Note: the PDK is modified. The flow below ran on IHP SG13G2 with a modified .lib file, in which the cells' delays, pin capacitances and power were randomly rescaled. The results are therefore not those of the original IHP SG13G2. The other PDK files (.lef, .gds, wire RC) are unchanged.

`src/rtl/rl_pkg.sv`:
```
// Shared reversible-logic definitions: the Fredkin controlled-swap primitive,
// lane identifiers and the per-lane buffer depth.
package rl_pkg;

  localparam int FIFO_DEPTH = 2;

  typedef enum logic {
    LANE0 = 1'b0,
    LANE1 = 1'b1
  } lane_e;

  // Controlled swap: P passes c through; Q and R swap a and b when c is 1.
  function automatic logic [2:0] fredkin(input logic c, input logic a, input logic b);
    return {c, (c ? b : a), (c ? a : b)};
  endfunction

endpackage

```
`src/rtl/fredkin_gate_vec.sv`:
```
// W parallel Fredkin cells sharing one control line; purely combinational.
module fredkin_gate_vec
  import rl_pkg::*;
#(
  parameter int W = 8
) (
  input  logic         c,
  input  logic [W-1:0] a,
  input  logic [W-1:0] b,
  output logic         p,
  output logic [W-1:0] q,
  output logic [W-1:0] r
);

  logic [W-1:0] p_bits;

  // NOTE: every output of a combinational block gets a default first so no latch is inferred.
  always_comb begin
    p_bits = '0;
    q      = '0;
    r      = '0;
    for (int i = 0; i < W; i++) begin
      {p_bits[i], q[i], r[i]} = fredkin(c, a[i], b[i]);
    end
  end

  // Every cell carries the same control through, so the AND is just c.
  assign p = &p_bits;

endmodule

```
`src/rtl/fredkin_demux12_buf.sv`:
```
// Registered 1:2 Fredkin demultiplexer with a 2-entry FIFO per lane,
// a sticky conservation checker and per-lane transfer counters.
module fredkin_demux12_buf
  import rl_pkg::*;
#(
  parameter int W  = 8,
  parameter int CW = 16
) (
  input  logic          clk,
  input  logic          rst_n,
  input  logic          in_valid,
  output logic          in_ready,
  input  logic          in_sel,
  input  logic [W-1:0]  in_data,
  input  logic          fault_inj,
  output logic          out0_valid,
  input  logic          out0_ready,
  output logic [W-1:0]  out0_data,
  output logic          out1_valid,
  input  logic          out1_ready,
  output logic [W-1:0]  out1_data,
  output logic          garbage_sel,
  output logic          cons_err,
  output logic [CW-1:0] cnt0,
  output logic [CW-1:0] cnt1
);

  logic         gate_p;
  logic [W-1:0] gate_q;
  logic [W-1:0] gate_r;
  logic [W-1:0] q_chk;
  logic [W-1:0] wr_data;
  logic         mismatch;
  logic         push;

  logic [W-1:0] mem    [2][FIFO_DEPTH];
  logic [1:0]   occ    [2];
  logic         wr_ptr [2];
  logic         rd_ptr [2];
  logic         full   [2];
  logic         pop    [2];
  logic         lane_push [2];
  logic         out_ready [2];

  lane_e sel_lane;

  fredkin_gate_vec #(.W(W)) u_gate (
    .c (in_sel),
    .a (in_data),
    .b ('0),
    .p (gate_p),
    .q (gate_q),
    .r (gate_r)
  );

  assign sel_lane     = lane_e'(in_sel);
  assign q_chk        = gate_q ^ {{(W-1){1'b0}}, fault_inj};
  assign wr_data      = (sel_lane == LANE1) ? gate_r : q_chk;
  assign out_ready[0] = out0_ready;
  assign out_ready[1] = out1_ready;

  always_comb begin
    for (int l = 0; l < 2; l++) begin
      full[l] = (occ[l] == 2'(FIFO_DEPTH));
      pop[l]  = (occ[l] != 2'd0) & out_ready[l];
    end
  end

  // A pop in the same cycle does not free the slot: no pass-through when full.
  assign in_ready     = ~full[sel_lane];
  assign push         = in_valid & in_ready;
  assign lane_push[0] = push & (sel_lane == LANE0);
  assign lane_push[1] = push & (sel_lane == LANE1);

  // Ones must be conserved cell by cell: {P,Q,R} against {c,a,b=0}.
  always_comb begin
    mismatch = 1'b0;
    for (int i = 0; i < W; i++) begin
      if ($countones({gate_p, q_chk[i], gate_r[i]}) != $countones({in_sel, in_data[i], 1'b0}))
        mismatch = 1'b1;
    end
  end

  // NOTE: sequential state uses non-blocking assignments so all registers update together at the edge.
  always_ff @(posedge clk or negedge rst_n) begin
    if (!rst_n) begin
      for (int l = 0; l < 2; l++) begin
        occ[l]    <= 2'd0;
        wr_ptr[l] <= 1'b0;
        rd_ptr[l] <= 1'b0;
        // NOTE: buffer storage is reset because the head word is visible on out*_data straight out of reset.
        for (int e = 0; e < FIFO_DEPTH; e++) mem[l][e] <= '0;
      end
    end else begin
      for (int l = 0; l < 2; l++) begin
        if (lane_push[l]) begin
          mem[l][wr_ptr[l]] <= wr_data;
          wr_ptr[l]         <= ~wr_ptr[l];
        end
        if (pop[l]) rd_ptr[l] <= ~rd_ptr[l];
        if (lane_push[l] && !pop[l])      occ[l] <= occ[l] + 2'd1;
        else if (!lane_push[l] && pop[l]) occ[l] <= occ[l] - 2'd1;
      end
    end
  end

  always_ff @(posedge clk or negedge rst_n) begin
    if (!rst_n) begin
      garbage_sel <= 1'b0;
      cons_err    <= 1'b0;
      cnt0        <= '0;
      cnt1        <= '0;
    end else if (push) begin
      garbage_sel <= gate_p;
      if (mismatch) cons_err <= 1'b1;
      if (sel_lane == LANE0) cnt0 <= cnt0 + CW'(1);
      else                   cnt1 <= cnt1 + CW'(1);
    end
  end

  assign out0_valid = (occ[0] != 2'd0);
  assign out1_valid = (occ[1] != 2'd0);
  assign out0_data  = mem[0][rd_ptr[0]];
  assign out1_data  = mem[1][rd_ptr[1]];

endmodule

```
`config.mk`:
```
export PLATFORM = ihp-sg13g2
export DESIGN_NAME = fredkin_demux12_buf
export DESIGN_NICKNAME = d
export VERILOG_FILES = /design/src/rtl/rl_pkg.sv /design/src/rtl/fredkin_gate_vec.sv /design/src/rtl/fredkin_demux12_buf.sv
export SDC_FILE = /design/constraint.sdc
export NUM_CORES = 1
export LEC_CHECK = 0
export BUFFER_PORTS_ARGS = -buffer_cell sg13g2_buf_2
export CORE_ASPECT_RATIO = 0.8
export CORE_MARGIN = 30
export CORE_UTILIZATION = 28
export DETAILED_ROUTE_END_ITERATION = 12
export LIB_FILES = /design/modified/sg13g2_stdcell_typ_1p20V_25C.lib
export PLACE_DENSITY = 0.57
export SLEW_MARGIN = 20
export SYNTH_ARGS = -nofsm -noshare
export SYNTH_HDL_FRONTEND = slang
export SYNTH_SLANG_ARGS = --single-unit
```
`constraint.sdc`:
```
create_clock -name clk -period 1.6 [get_ports clk]
set_input_delay 0.4 -clock clk [delete_from_list [all_inputs] [get_ports clk]]
set_output_delay 0.4 -clock clk [all_outputs]
set_load 0.05 [all_outputs]
```
`ihp-sg13g2_excerpts/config.mk`:
```
# From ihp-sg13g2/config.mk (excerpt)
# The design's config.mk overrides what is set with ?=.
export DONT_USE_CELLS += \
sg13g2_lgcp_1 \
sg13g2_sighold \
sg13g2_slgcp_1 \
sg13g2_dfrbp_2
export IO_PLACER_V ?= Metal2
export IO_PLACER_H ?= Metal3
export MIN_ROUTING_LAYER    ?= Metal2
export MAX_ROUTING_LAYER    ?= Metal5
```
`ihp-sg13g2_excerpts/tech.lef`:
```
# From ihp-sg13g2/lef/sg13g2_tech.lef (excerpt)
LAYER Metal1
  TYPE ROUTING ;
  DIRECTION HORIZONTAL ;
  PITCH 0.42 ;
  WIDTH 0.16 ;
END Metal1
LAYER Metal2
  TYPE ROUTING ;
  DIRECTION VERTICAL ;
  PITCH 0.48 ;
  WIDTH 0.20 ;
END Metal2
LAYER Metal3
  TYPE ROUTING ;
  DIRECTION HORIZONTAL ;
  PITCH 0.42 ;
  WIDTH 0.20 ;
END Metal3
LAYER Metal4
  TYPE ROUTING ;
  DIRECTION VERTICAL ;
  PITCH 0.48 ;
  WIDTH 0.20 ;
END Metal4
LAYER Metal5
  TYPE ROUTING ;
  DIRECTION HORIZONTAL ;
  PITCH 0.42 ;
  WIDTH 0.20 ;
END Metal5
# From ihp-sg13g2/lef/sg13g2_stdcell.lef (excerpt)
SITE CoreSite
  CLASS CORE ;
  SIZE 0.48 BY 3.78 ;
END CoreSite
```
`ihp-sg13g2_excerpts/setRC.tcl`:
```
# From ihp-sg13g2/setRC.tcl (excerpt)
# Resistance in kohm and capacitance in pF, per um of wire. Final timing uses extracted values instead.
set_layer_rc -layer Metal2 -resistance 2.53519E-03 -capacitance 1.69121E-04
set_layer_rc -layer Metal3 -resistance 1.54329E-03 -capacitance 1.82832E-04
set_layer_rc -layer Metal4 -resistance 6.31424E-04 -capacitance 1.66454E-04
set_layer_rc -layer Metal5 -resistance 6.84051E-04 -capacitance 8.57431E-05
set_wire_rc -signal -resistance 2.07259E-03 -capacitance 1.73072E-04
set_wire_rc -clock -resistance 2.48603E-03 -capacitance 1.44812E-04
```
`ihp-sg13g2_excerpts/modified/cells.lib`:
```
/* Modified .lib (not the original IHP SG13G2 values) */
/* Excerpt of the modified library that the flow read. It holds, for a selection of cell families,
   the type with the most total area after synthesis of the first run. Some cells of the worst setup
   path after layout of the first run are included. Delay tables are given for some arcs of that
   path, cut to the rows and columns near its slews and loads. The other tables are samples, cut to
   their first index points. Everything else is left out. */
/* /design/modified/sg13g2_stdcell_typ_1p20V_25C.lib (modified) */
library (sg13g2_stdcell_typ_1p20V_25C) {
  delay_model : table_lookup;
  capacitive_load_unit (1,pf);
  leakage_power_unit : "1pW";
  time_unit : "1ns";
  voltage_unit : "1V";
  nom_voltage : 1.2;
  power_lut_template (POWER_7x7ds1) {
    variable_1 : input_transition_time;
    variable_2 : total_output_net_capacitance;
  }
  lu_table_template (TIMING_DELAY_7x7ds1) {
    variable_1 : input_net_transition;
    variable_2 : total_output_net_capacitance;
  }
  power_lut_template (passive_POWER_7x1ds1) {
    variable_1 : input_transition_time;
  }
  cell (sg13g2_a21oi_1) {
    area : 9.072;
    cell_leakage_power : 122.49;
    pin (Y) {
      direction : "output";
      function : "!((A1*A2)+B1)";
      timing () {
        related_pin : "A2";
        timing_sense : negative_unate;
        timing_type : combinational;
        cell_fall (TIMING_DELAY_7x7ds1) {
          index_1 ("0.0966, 0.174, 0.3294");
          index_2 ("0.001, 0.0234");
          values ( \
            "0.0688989, 0.166804", \
            "0.0868831, 0.197527", \
            "0.111897, 0.248194" \
          );
        }
      }
    }
    pin (A1) {
      direction : "input";
      capacitance : 0.00262211;
    }
    pin (A2) {
      direction : "input";
      capacitance : 0.00265306;
    }
    pin (B1) {
      direction : "input";
      capacitance : 0.00250411;
    }
  }
  cell (sg13g2_and2_1) {
    area : 9.072;
    cell_leakage_power : 126.601;
    pin (X) {
      direction : "output";
      function : "(A*B)";
      timing () {
        related_pin : "A";
        timing_sense : positive_unate;
        timing_type : combinational;
        cell_rise (TIMING_DELAY_7x7ds1) {
          index_1 ("0.0186, 0.0966, 0.174");
          index_2 ("0.001, 0.0234, 0.039");
          values ( \
            "0.079557, 0.162098, 0.214542", \
            "0.118185, 0.201894, 0.254246", \
            "0.143533, 0.228234, 0.280858" \
          );
        }
      }
    }
    pin (A) {
      direction : "input";
      capacitance : 0.00256799;
    }
    pin (B) {
      direction : "input";
      capacitance : 0.00256148;
    }
  }
  cell (sg13g2_buf_1) {
    area : 7.2576;
    cell_leakage_power : 200.777;
    pin (X) {
      direction : "output";
      function : "A";
    }
    pin (A) {
      direction : "input";
      capacitance : 0.00183335;
    }
  }
  cell (sg13g2_buf_2) {
    area : 9.072;
    pin (X) {
      direction : "output";
      function : "A";
      timing () {
        related_pin : "A";
        timing_sense : positive_unate;
        timing_type : combinational;
        cell_fall (TIMING_DELAY_7x7ds1) {
          index_1 ("0.0186, 0.0966, 0.174");
          index_2 ("0.0468, 0.078");
          values ( \
            "0.120117, 0.154552", \
            "0.156946, 0.191465", \
            "0.182189, 0.216857" \
          );
        }
      }
    }
    pin (A) {
      direction : "input";
      capacitance : 0.0021216;
    }
  }
  cell (sg13g2_dfrbpq_1) {
    area : 48.9888;
    cell_leakage_power : 546.252;
    pin (Q) {
      direction : "output";
      function : "IQ";
      timing () {
        related_pin : "CLK";
        timing_sense : non_unate;
        timing_type : rising_edge;
        cell_rise (TIMING_DELAY_7x7ds1) {
          index_1 ("0.0186, 0.0966");
          index_2 ("0.001, 0.0234, 0.039");
          values ( \
            "0.175069, 0.248143, 0.296657", \
            "0.217149, 0.290866, 0.33951" \
          );
        }
      }
    }
    pin (CLK) {
      direction : "input";
      capacitance : 0.00191108;
      internal_power () {
        rise_power (passive_POWER_7x1ds1) {
          index_1 ("0.0186, 0.0966");
          values ( \
            "0.020768, 0.0200417" \
          );
        }
      }
    }
    pin (D) {
      direction : "input";
      capacitance : 0.000979538;
    }
    pin (RESET_B) {
      direction : "input";
      capacitance : 0.0035098;
    }
    ff (IQ,IQN) {
      clear : "RESET_B'";
      clocked_on : "CLK";
      next_state : "D";
    }
  }
  cell (sg13g2_inv_1) {
    area : 5.4432;
    cell_leakage_power : 105.845;
    pin (Y) {
      direction : "output";
      function : "!(A)";
      timing () {
        related_pin : "A";
        timing_sense : negative_unate;
        timing_type : combinational;
        cell_rise (TIMING_DELAY_7x7ds1) {
          index_1 ("0.0186, 0.0966, 0.174");
          index_2 ("0.001, 0.0234, 0.039");
          values ( \
            "0.0220042, 0.0908397, 0.137107", \
            "0.0426217, 0.136296, 0.184406", \
            "0.0529215, 0.172302, 0.226024" \
          );
        }
      }
    }
    pin (A) {
      direction : "input";
      capacitance : 0.00200722;
    }
  }
  cell (sg13g2_mux2_1) {
    area : 18.144;
    cell_leakage_power : 229.095;
    pin (X) {
      direction : "output";
      function : "(!S*A0)+(S*A1)";
      timing () {
        related_pin : "A0";
        timing_sense : positive_unate;
        timing_type : combinational;
        cell_rise (TIMING_DELAY_7x7ds1) {
          index_1 ("0.0186, 0.0966, 0.174");
          index_2 ("0.001, 0.0234");
          values ( \
            "0.0699862, 0.132546", \
            "0.101446, 0.1643", \
            "0.122854, 0.1865" \
          );
        }
      }
      internal_power () {
        related_pin : "S";
        rise_power (POWER_7x7ds1) {
          index_1 ("0.0186, 0.0966");
          index_2 ("0.001, 0.0234");
          values ( \
            "0.00998445, 0.0104031", \
            "0.00988397, 0.0102814" \
          );
        }
      }
    }
    pin (A0) {
      direction : "input";
      capacitance : 0.00239127;
    }
    pin (A1) {
      direction : "input";
      capacitance : 0.00248076;
    }
    pin (S) {
      direction : "input";
      capacitance : 0.00434327;
    }
  }
  cell (sg13g2_nand4_1) {
    area : 10.8864;
    cell_leakage_power : 100.729;
    pin (Y) {
      direction : "output";
      function : "!(A*B*C*D)";
      timing () {
        related_pin : "A";
        timing_sense : negative_unate;
        timing_type : combinational;
        cell_rise (TIMING_DELAY_7x7ds1) {
          index_1 ("0.0186, 0.0966");
          index_2 ("0.001, 0.0234");
          values ( \
            "0.0220761, 0.0735094", \
            "0.0425455, 0.108538" \
          );
        }
      }
    }
    pin (A) {
      direction : "input";
      capacitance : 0.00272748;
    }
    pin (B) {
      direction : "input";
      capacitance : 0.00285982;
    }
    pin (C) {
      direction : "input";
      capacitance : 0.00287762;
    }
    pin (D) {
      direction : "input";
      capacitance : 0.00284937;
    }
  }
  cell (sg13g2_nor2b_1) {
    area : 9.072;
    cell_leakage_power : 169.335;
    pin (Y) {
      direction : "output";
      function : "!(A+!B_N)";
    }
    pin (A) {
      direction : "input";
      capacitance : 0.00222184;
    }
    pin (B_N) {
      direction : "input";
      capacitance : 0.00172211;
    }
  }
  cell (sg13g2_nor2b_2) {
    area : 12.7008;
    pin (Y) {
      direction : "output";
      function : "!(A+!B_N)";
      timing () {
        related_pin : "B_N";
        timing_sense : positive_unate;
        timing_type : combinational;
        cell_rise (TIMING_DELAY_7x7ds1) {
          index_1 ("0.0186, 0.0966");
          index_2 ("0.001, 0.0468");
          values ( \
            "0.113908, 0.310274", \
            "0.169047, 0.365584" \
          );
        }
      }
    }
    pin (A) {
      direction : "input";
      capacitance : 0.00431045;
    }
    pin (B_N) {
      direction : "input";
      capacitance : 0.00203716;
    }
  }
  cell (sg13g2_o21ai_1) {
    area : 9.072;
    cell_leakage_power : 181.095;
    pin (Y) {
      direction : "output";
      function : "!((A1+A2)*B1)";
      timing () {
        related_pin : "A1";
        timing_sense : negative_unate;
        timing_type : combinational;
        cell_rise (TIMING_DELAY_7x7ds1) {
          index_1 ("0.0186, 0.0966, 0.174");
          index_2 ("0.001, 0.0234");
          values ( \
            "0.0808782, 0.270589", \
            "0.115371, 0.309799", \
            "0.1378, 0.343356" \
          );
        }
      }
    }
    pin (A1) {
      direction : "input";
      capacitance : 0.00323669;
    }
    pin (A2) {
      direction : "input";
      capacitance : 0.00320698;
    }
    pin (B1) {
      direction : "input";
      capacitance : 0.00308124;
    }
  }
  cell (sg13g2_or2_2) {
    area : 10.8864;
    cell_leakage_power : 179.887;
    pin (X) {
      direction : "output";
      function : "(A+B)";
      timing () {
        related_pin : "A";
        timing_sense : positive_unate;
        timing_type : combinational;
        cell_rise (TIMING_DELAY_7x7ds1) {
          index_1 ("0.0186, 0.0966, 0.174");
          index_2 ("0.001, 0.0468");
          values ( \
            "0.0585881, 0.121605", \
            "0.0951474, 0.15884", \
            "0.120122, 0.1857" \
          );
        }
      }
    }
    pin (A) {
      direction : "input";
      capacitance : 0.00176838;
    }
    pin (B) {
      direction : "input";
      capacitance : 0.00164421;
    }
  }
  cell (sg13g2_xnor2_1) {
    area : 14.5152;
    cell_leakage_power : 262.935;
    pin (Y) {
      direction : "output";
      function : "!(A^B)";
      timing () {
        related_pin : "A";
        timing_sense : non_unate;
        timing_type : combinational;
        cell_rise (TIMING_DELAY_7x7ds1) {
          index_1 ("0.0186, 0.0966");
          index_2 ("0.001, 0.0234");
          values ( \
            "0.0609236, 0.208785", \
            "0.0917703, 0.244813" \
          );
        }
      }
      internal_power () {
        related_pin : "B";
        rise_power (POWER_7x7ds1) {
          index_1 ("0.0186, 0.0966, 0.174");
          index_2 ("0.001, 0.0234, 0.039");
          values ( \
            "0.0104206, 0.0103773, 0.0101409", \
            "0.00997889, 0.0101854, 0.0101352", \
            "0.0099862, 0.0102037, 0.0101316" \
          );
        }
      }
    }
    pin (A) {
      direction : "input";
      capacitance : 0.00539692;
    }
    pin (B) {
      direction : "input";
      capacitance : 0.00488478;
    }
  }
}
```
(results with the modified .lib)
# The excerpt's cells in the synthesized netlist of the first run
# synth_cell_usage
cell_type	count	area_um2
dfrbpq_1	74	3625.2
mux2_1	44	798.3
xnor2_1	35	508.0
nand4_1	10	108.9
and2_1	8	72.6
a21oi_1	6	54.4
o21ai_1	6	54.4
buf_1	7	50.8
nor2b_1	5	45.4
nor2b_2	1	12.7
inv_1	2	10.9
or2_2	1	10.9
types not in the excerpt (13)	52	508.0
all cells	251	5860.5

# Worst setup path after layout of the first run, arc by arc
# Loads are pin plus wire capacitance. Wire resistance can move a delay away from a plain table lookup.
# layout_path_start
path_kind	register to output
launch_clock_arrival_ns	0.2526
# layout_path_arcs
cell_type	pins	edges	input_wire_delay_ns	in_slew_ns	load_pF	arc_delay_ns
dfrbpq_1	CLK->Q	rise->rise	0.0000	0.0243	0.0119	0.2136
nor2b_2	B_N->Y	rise->rise	0.0001	0.0640	0.0343	0.2885
a21oi_1	A2->Y	rise->fall	0.0005	0.2321	0.0100	0.1443
buf_2	A->X	fall->fall	0.0001	0.0930	0.0585	0.1674
# layout_path_end
t_arrival_ns	1.0684
required_ns	1.2000
path_slack_ns	0.1316

(results with the modified .lib)
==> results.ini, run 1 <==
[outcome]
status=finished with violations
violations=max-fanout violations

[final_layout]
instances_no_fill=360
final_area_um2=7390
drive_above_1_share_pct=24.7
area_delta_synth_final_pct=26.1
fillers=1304
nNetsFinal=371
antennaDiodeCount=0

[detailed_routing]
vias_per_cell=5.98
wl_per_cell_um=31.8
ant_nets=0
drc_errors=0
num_vias=2152
wl_um=11400
drt_iter0_markers=59
dr.pass1.iters=4

[global_routing]
gr-total-overflow=0
grt_max_degree=17
metal4_usage_pct=0
grt.busiest_layer=Metal2
first_global_vias=2469
use_metal3_pct=7.18
grt_pass1_wl_um=17300
grt_use_total_pct=3.80
antenna_found_initial=0
grt_use_metal2_pct=8.07

[timing]
setup_viol=0
finalHoldViolCount=0
min_period_ns=1.47
fin_setup_tns_ns=0
finalCritPeriodShare_pct=91.8
clock_skew_ns=0.0129
max_freq_mhz=681
fin_ws_ns=0.132
drv_fanout=1
slew_viol_final=0
worst_pin_slew_ns=0.379
relSlewSlack_pct=84.9
rsz0062_at_grt=no

[placed_design]
placedCellCount=337
pre_cts_slack_ns=0.110
dpl_cell_area_um2=6610
place_hpwl_um=8910
place_congestion=0.504
port_buffers=67

[synthesis]
ys_types=25
yosysWarnings=1
syn-num-nets=266
synth_area_um2=5860
syn_inst=251
seq_area_frac_synth_pct=61.9
syn-mean-instance-area_um2=23.3
ys_seq_elements=74

[clocking]
cts_tree=built
htreeDepth=4
cts.path.max_buffers=2
clkLatencyLatePin_ns=0.26
cts.sinks=74
cts_setup_buffers=0
post_cts_resized=0
clockRootBuffer=buf_8
cts_hold_repair.buffers=0
cts_made_buffers=17
clk_pin_slew_ns=0.02

[power]
peakVddDrop_mv=26.5
powerDensity_nw_per_um2=1650
p_leak_nw=1310

[setup_path]
r2r_setup_slack_ns=0.27
cp_slowest_cell=nor2b_2
crit_type=flop to primary output
end_kind=primary output
cpPeakStageDelay_ns=0.29
arrival_ns=1.07
cp_top_family=simple AND/OR/NAND/NOR gates
path_cells=nor2b_2 > a21oi_1 > buf_2
cp_max_fo=8
crit_buf_inv=1
worstPathRequired_ns=1.20
critical_path.startpoint_type=flop

[floorplan]
fp.coreArea_um2=20700
die_h_um=189
num_rows=34
taps=0
initial_core_util_pct=28.3
die_w_um=222
dieArea_um2=42000
io_pins=68

[hold_path]
worstHoldPathType=flop to flop

[run]
drv_cap=0

-- power by group --
| group | switching, mW | internal (mW) |
|---|---|---|
| registers | 0.303 | 6.41 |
| logic | 1.30 | 1.16 |
| clock network | 0.506 | 2.51 |
-- cells in the mapped netlist --
cell type	count	area share [%]
and3_1	2	0.43
buf_1	7	0.87
and4_1	2	0.50
nor2b_2	1	0.22
nor2b_1	5	0.77
a21oi_1	6	0.93
nor4_2	1	0.37
nor4_1	1	0.19
nand3_1	11	1.7
nand2_1	14	1.7
or2_2	1	0.19
xnor2_1	35	8.7
xor2_1	6	1.5
inv_1	2	0.19
nand3b_1	1	0.22
nor3_1	3	0.46
a21o_1	1	0.22
nor2_1	6	0.74
o21ai_1	6	0.93
dfrbpq_1	74	62
mux2_1	44	14
nand2b_1	3	0.46
and2_1	8	1.2
or2_1	1	0.15
nand4_1	10	1.9
-- sequential cells by signal, indices dropped and copies added (netlist names) --
register,cells
cons_err,1
wr_ptr,2
garbage_sel,1
mem,32
occ,4
cnt0,16
cnt1,16
rd_ptr,2
-- path summary, 6_finish.rpt --
path	endpoint	cells after the start	startpoint
max	in_ready	3	occ[1]
max in group asynchronous	cnt1[10]	3	rst_n
max reg2reg	cnt0[10]	6	occ[2]
min reg2reg	cnt1[15]	1	cnt1[15]
min	cnt1[15]	1	cnt1[15]
min in group asynchronous	mem[15]	1	rst_n
-- cell usage in the layout, fill, tap and decap left out, drive strengths merged --
cell    synthesis  routed
inv             2       8
a21o            1       1
a21oi           6       6
dfrbpq         74      74
o21ai           6       6
or2             2       2
and4            2       2
xnor2          35      35
buf             7     110
xor2            6       6
nand3b          1       1
nand2b          3       3
nand2          14      14
mux2           44      44
and3            2       2
and2            8       8
nand3          11      11
nor2b           6       6
nand4          10      10
nor2            6       6
nor4            2       2
nor3            3       3
-- metal layers --
layer	part of all wire, %	up-vias	wire, µm
Metal3	51	10	5850
Metal4	0.61	0	70
Metal5	0	-	0
Metal1	-	1143	-
Metal2	48	999	5530
-- layout make-up --
type | count | area (µm²) | area share, %
clock buffer | 17 | 749 | 10.1
clock inverter | 6 | 32.7 | 0.442
inverter | 2 | 10.9 | 0.147
multi-input combinational | 168 | 2170 | 29.4
sequential | 74 | 3630 | 49.0
timing repair buffer | 93 | 800 | 10.8
-- metrics by stage --
stage               util [%]  hold WS, ns  total power, mW
finish                  35.7        0.304             12.2
global route            35.7        0.295             12.5
CTS                     35.7        0.304             12.3
detailed placement      31.9        0.297             9.25
global placement        31.9        0.292             9.22
floorplan                  -        0.282             8.36
-- logic make-up (layout without fill, tap and decap cells) --
logic type | Yosys count | in the layout | share of synthesized area (%)
xor+xnor | 41 | 41 | 10.2
simple gates | 70 | 70 | 11.2
buf+inv | 9 | 118 | 1.05
flops | 74 | 74 | 61.9
compound gates | 13 | 13 | 2.07
mux | 44 | 44 | 13.6
Power figures use the tool's default switching activity.
==> run 2: changes to the inputs <==
ABC_AREA = 1   (was unset)
BUFFER_PORTS_ARGS = -buffer_cell sg13g2_buf_1   (was -buffer_cell sg13g2_buf_2)
CTS_CLUSTER_SIZE = 4   (was unset)
PLACE_DENSITY = 0.56   (was 0.57)
(results with the modified .lib)
==> run 2 against run 1 <==
Effect of this change: the flow still finishes with violations (max-fanout violations); sequential power down 3%; via count up 14%; worst hold slack worse by 0.016 ns; first-iteration DRC count up 59%; critical path type unchanged; clock power about the same; clock skew down 0.0084 ns; area after synthesis up 4.6%; sequential share of layout area down 0.82 points; flip-flop and latch count unchanged.
==> results.ini, run 2 <==
[detailed_routing]
vias_per_cell=5.54
num_vias=2464
wl_um=11800
dr.pass1.iters=4
drc_errors=0
drt_iter0_markers=94
wl_metal4_um=28
ant_nets=0
wl_per_cell_um=26.5
metal3_wirelength_um=5530
wl_metal2_um=6240

[synthesis]
yosysTopAreaCell=dfrbpq_1
ys_top_cells_by_count=nand2_1 (75), dfrbpq_1 (74), inv_1 (34), o21ai_1 (34), xnor2_1 (29)
synth_area_um2=6130
yosysTopAreaCellShare_pct=59.1
ys_types=20
synth-main-ff-cell=dfrbpq_1
syn-mean-instance-area_um2=18.4
syn_inst=334
syn-num-nets=349
seq_area_frac_synth_pct=59.1
ys_seq_elements=74
yosysMostFrequentCell=nand2_1
synth.area.top_cells=dfrbpq_1 (59%), nand2_1 (8.9%), xnor2_1 (6.9%)
yosysWarnings=1

[power]
p_switching_mw=2.05
p_leak_nw=1330
intPower_mw=9.59
pwr-share-clk_pct=25.9
peakVddDrop_mv=18.5
power_frac_seq_pct=56.0
switching_share_pct=17.6
combPwrFrac_pct=18.1
powerDensity_nw_per_um2=1550

[global_routing]
grt_use_total_pct=3.78
grt.busiest_layer=Metal2
first_global_vias=2687
metal4_usage_pct=0
grt_max_degree=17
gr-total-overflow=0
use_metal3_pct=6.60
grt_use_metal2_pct=8.75
grt_pass1_wl_um=18100
antenna_found_initial=0

[floorplan]
io_pins=68
dieArea_um2=43400
initial_core_util_pct=28.9
die_h_um=192
num_rows=34
die_w_um=225
fp.coreArea_um2=21200
taps=0

[final_layout]
area_delta_synth_final_pct=22.6
largest_reg_flops=32
layout_commonest_cell=buf_1
antennaDiodeCount=0
final_cell_mix=buf_1 (95), nand2_1 (75), dfrbpq_1 (74)
nNetsFinal=456
top_register=mem
drive_above_1_share_pct=8.09
reg_top3=mem (32), cnt0 (16), cnt1 (16)

[setup_path]
critical_path.startpoint_type=flop
cp_top_family=buffers and inverters
end_kind=primary output
crit_buf_inv=2
path_cells=buf_1 > mux2_1 > buf_1
crit_type=flop to primary output
cp_max_fo=7
cp_common_cell=buf_1
arrival_ns=1.08
cpPeakStageDelay_ns=0.31
cp_slowest_cell=dfrbpq_1
worstPathRequired_ns=1.20

[placed_design]
pre_cts_slack_ns=0.275
port_buffers=67
place_congestion=0.521
place_hpwl_um=9430

[clocking]
cts.sinks=74
post_cts_resized=0
clkLatencyLatePin_ns=0.26
htreeDepth=4
clk_pin_slew_ns=0.02
cts.path.max_buffers=2
cts_tree=built
cts_hold_repair.buffers=0
clockRootBuffer=buf_8
cts_setup_buffers=0
cts_made_buffers=17

[timing]
worst_pin_slew_ns=0.246
clock_skew_ns=0.00449
relSlewSlack_pct=90.2
finalHoldViolCount=0
fin_ws_ns=0.119
max_freq_mhz=675
rsz0062_at_grt=no
fin_setup_tns_ns=0
slew_viol_final=0
finalCritPeriodShare_pct=92.6
setup_viol=0
drv_fanout=1
min_period_ns=1.48

[outcome]
status=finished with violations
violations=max-fanout violations

[run]
drv_cap=0

[hold_path]
worstHoldPathType=flop to flop

-- run 2: cell count changes after synthesis, sizes merged, moves of 8 or more --
cell | before | now
and2 | 8 | 0
inv | 2 | 42
mux2 | 44 | 19
nand2 | 14 | 79
nand4 | 10 | 20
o21ai | 6 | 34
-- run 2: final cells by class --
class                           count  area [µm²]
Timing Repair Buffer               98         717
Inverter                           42         247
Fill cell                        1369       13700
Clock inverter                      6        32.7
Clock buffer                       17         749
Sequential cell                    74        3630
Multi-Input combinational cell    208        2150
-- run 2: logic make-up after synthesis --
| kind of cell | synth area share (%) |
|---|---|
| and+or+nand+nor | 16.6 |
| muxes | 5.62 |
| xor gates and xnor gates | 7.34 |
| DFF | 59.1 |
| AOI/OAI and AO/OA | 5.47 |
| buffers and inverters | 5.89 |
-- run 2: stage by stage --
stage | area, µm² | std cells | hold WS, ns | power (mW) | util (%)
finish | 7520 | 445 | 0.288 | 11.6 | 35.4
global placement | 6740 | 422 | 0.285 | 8.69 | 31.7
detailed placement | 6740 | 422 | 0.288 | 8.72 | 31.7
global route | 7520 | 445 | 0.281 | 12.0 | 35.4
CTS | 7520 | 445 | 0.294 | 11.8 | 35.4
floorplan | 6130 | 334 | 0.286 | 8.08 | -
-- run 2: final timing paths --
kind / endpoint / depth (start not counted) / slack (ns) / start
worst max register to register: cnt0[13] / 10 / 0.47 / cnt0[0]
worst max-delay path: out0_data[1] / 3 / 0.12 / rd_ptr[1]
max in group asynchronous: mem[10] / 3 / 0.77 / rst_n
min in group asynchronous: cnt0[0] / 1 / 0.42 / rst_n
worst min register to register: cons_err / 1 / 0.29 / cons_err
worst min-delay path: cons_err / 1 / 0.29 / cons_err
-- run 2: power groups by stage --
| stage | logic [mW] | clock network, mW | registers, mW |
|---|---|---|---|
| 4_1_cts | 2.17 | 3.06 | 6.53 |
| 6_report | 2.11 | 3.01 | 6.52 |
| 2_1_floorplan | 1.39 | 0 | 6.69 |
| 3_5_place_dp | 2.16 | 0 | 6.56 |
| 3_3_place_gp | 2.14 | 0 | 6.55 |
| 5_1_grt | 2.28 | 3.14 | 6.58 |
-- run 2: layer usage --
metal | up-vias | share of wire [%]
Metal1 | 1365 | -
Metal4 | 0 | 0.24
Metal3 | 10 | 47
Metal5 | - | 0
Metal2 | 1089 | 53
==> run 3: changes to the inputs <==
REMOVE_ABC_BUFFERS = 1   (was unset)
(results with the modified .lib)
==> run 3 against run 2 <==
Effect of this change: largest cell class unchanged; critical path type unchanged; cell area about the same; the run still ends with max-fanout violations unresolved; final cell count up 0.22%; non-clock buffer count is 1 higher.
==> results.ini, run 3 (synthesis results as in run 2) <==
[setup_path]
cp_slowest_cell=dfrbpq_1
critical_path.startpoint_type=flop
cpPeakStageDelay_ns=0.31
cp_top_family=buffers and inverters
crit_type=flop to primary output
cp_common_cell=buf_1
worstPathRequired_ns=1.20
arrival_ns=1.08
crit_buf_inv=2
path_cells=buf_1 > mux2_1 > buf_1
cp.depth=3
cp_max_fo=6
end_kind=primary output
rr_worst_depth=11

[placed_design]
place_hpwl_um=10000
port_buffers=67
dpl_cell_area_um2=6740
place_congestion=0.519
placedCellCount=423
pre_cts_slack_ns=0.235

[floorplan]
dieArea_um2=43400
initial_core_util_pct=28.9
taps=0
die_h_um=192
num_rows=34
io_pins=68
fp.coreArea_um2=21200
die_w_um=225

[clocking]
cts_made_buffers=17
cts_setup_buffers=0
clockRootBuffer=buf_8
cts.path.max_buffers=2
cts_tree=built
post_cts_resized=0
htreeDepth=4
clk_pin_slew_ns=0.02
cts.sinks=74
clkLatencyLatePin_ns=0.25
cts_hold_repair.buffers=0

[timing]
slew_viol_final=0
drv_fanout=1
finalCritPeriodShare_pct=92.5
setup_viol=0
min_period_ns=1.48
rsz0062_at_grt=no
fin_ws_ns=0.120
clock_skew_ns=0.00412
finalHoldViolCount=0
max_freq_mhz=676
fin_setup_tns_ns=0
worst_pin_slew_ns=0.253
relSlewSlack_pct=89.9

[global_routing]
use_metal3_pct=7.05
grt_pass1_wl_um=19000
metal4_usage_pct=0
grt_use_total_pct=3.98
grt_max_degree=17
grt.busiest_layer=Metal2
antenna_found_initial=0
gr-total-overflow=0
grt_use_metal2_pct=9.09
first_global_vias=2710

[power]
powerDensity_nw_per_um2=1550
p_leak_nw=1330
peakVddDrop_mv=74.4

[detailed_routing]
wl_per_cell_um=28.1
wl_um=12500
drc_errors=0
wl_metal4_um=60
ant_nets=0
drt_iter0_markers=82
num_vias=2507
dr.pass1.iters=4
metal3_wirelength_um=6220
wl_metal2_um=6270
vias_per_cell=5.62

[final_layout]
area_delta_synth_final_pct=22.6
drive_above_1_share_pct=7.62
largest_reg_flops=32
reg_top3=mem (32), cnt0 (16), cnt1 (16)
final_cell_mix=buf_1 (98), nand2_1 (75), dfrbpq_1 (74)
nNetsFinal=457
top_register=mem
antennaDiodeCount=0
final_area_um2=7520
fin_util_pct=35.4
instances_no_fill=446
layout_commonest_cell=buf_1

[hold_path]
min_path_cells=1
worstHoldPathType=flop to flop

[run]
drv_cap=0

[outcome]
violations=max-fanout violations
status=finished with violations

## run 3: layout make-up
type | count | area (µm²)
clock buffer | 17 | 749
clock inverter | 6 | 32.7
fill | 1368 | 13700
inverter | 42 | 247
multi-input combinational | 208 | 2150
sequential | 74 | 3630
timing repair buffer | 99 | 720
## run 3: path summary, 6_finish.rpt
check | from | end | slack (ns)
worst max-delay path | rd_ptr[1] | out0_data[2] | 0.12
worst min-delay path | cons_err | cons_err | 0.29
worst max register to register | cnt1[0] | cnt1[15] | 0.44
min in group asynchronous | rst_n | cnt0[1] | 0.42
max in group asynchronous | rst_n | mem[12] | 0.75
worst min register to register | cons_err | cons_err | 0.29
## run 3: where the power goes
part           internal (mW)  total [mW]  switching (mW)
Sequential              6.26        6.53           0.264
Clock                   2.51        3.03           0.524
Combinational          0.822        2.10            1.28
## run 3: metrics by stage
stage | hold slack (ns) | total power, mW
after global routing | 0.305 | 12.0
after CTS | 0.291 | 11.8
after global placement | 0.281 | 8.69
after floorplan | 0.286 | 8.02
final | 0.288 | 11.7
after detailed placement | 0.283 | 8.73
## run 3: per-layer routing
metal | vias up | share of wire [%]
Metal5 | - | 0
Metal4 | 0 | 0.48
Metal3 | 14 | 50
Metal2 | 1130 | 50
Metal1 | 1363 | -
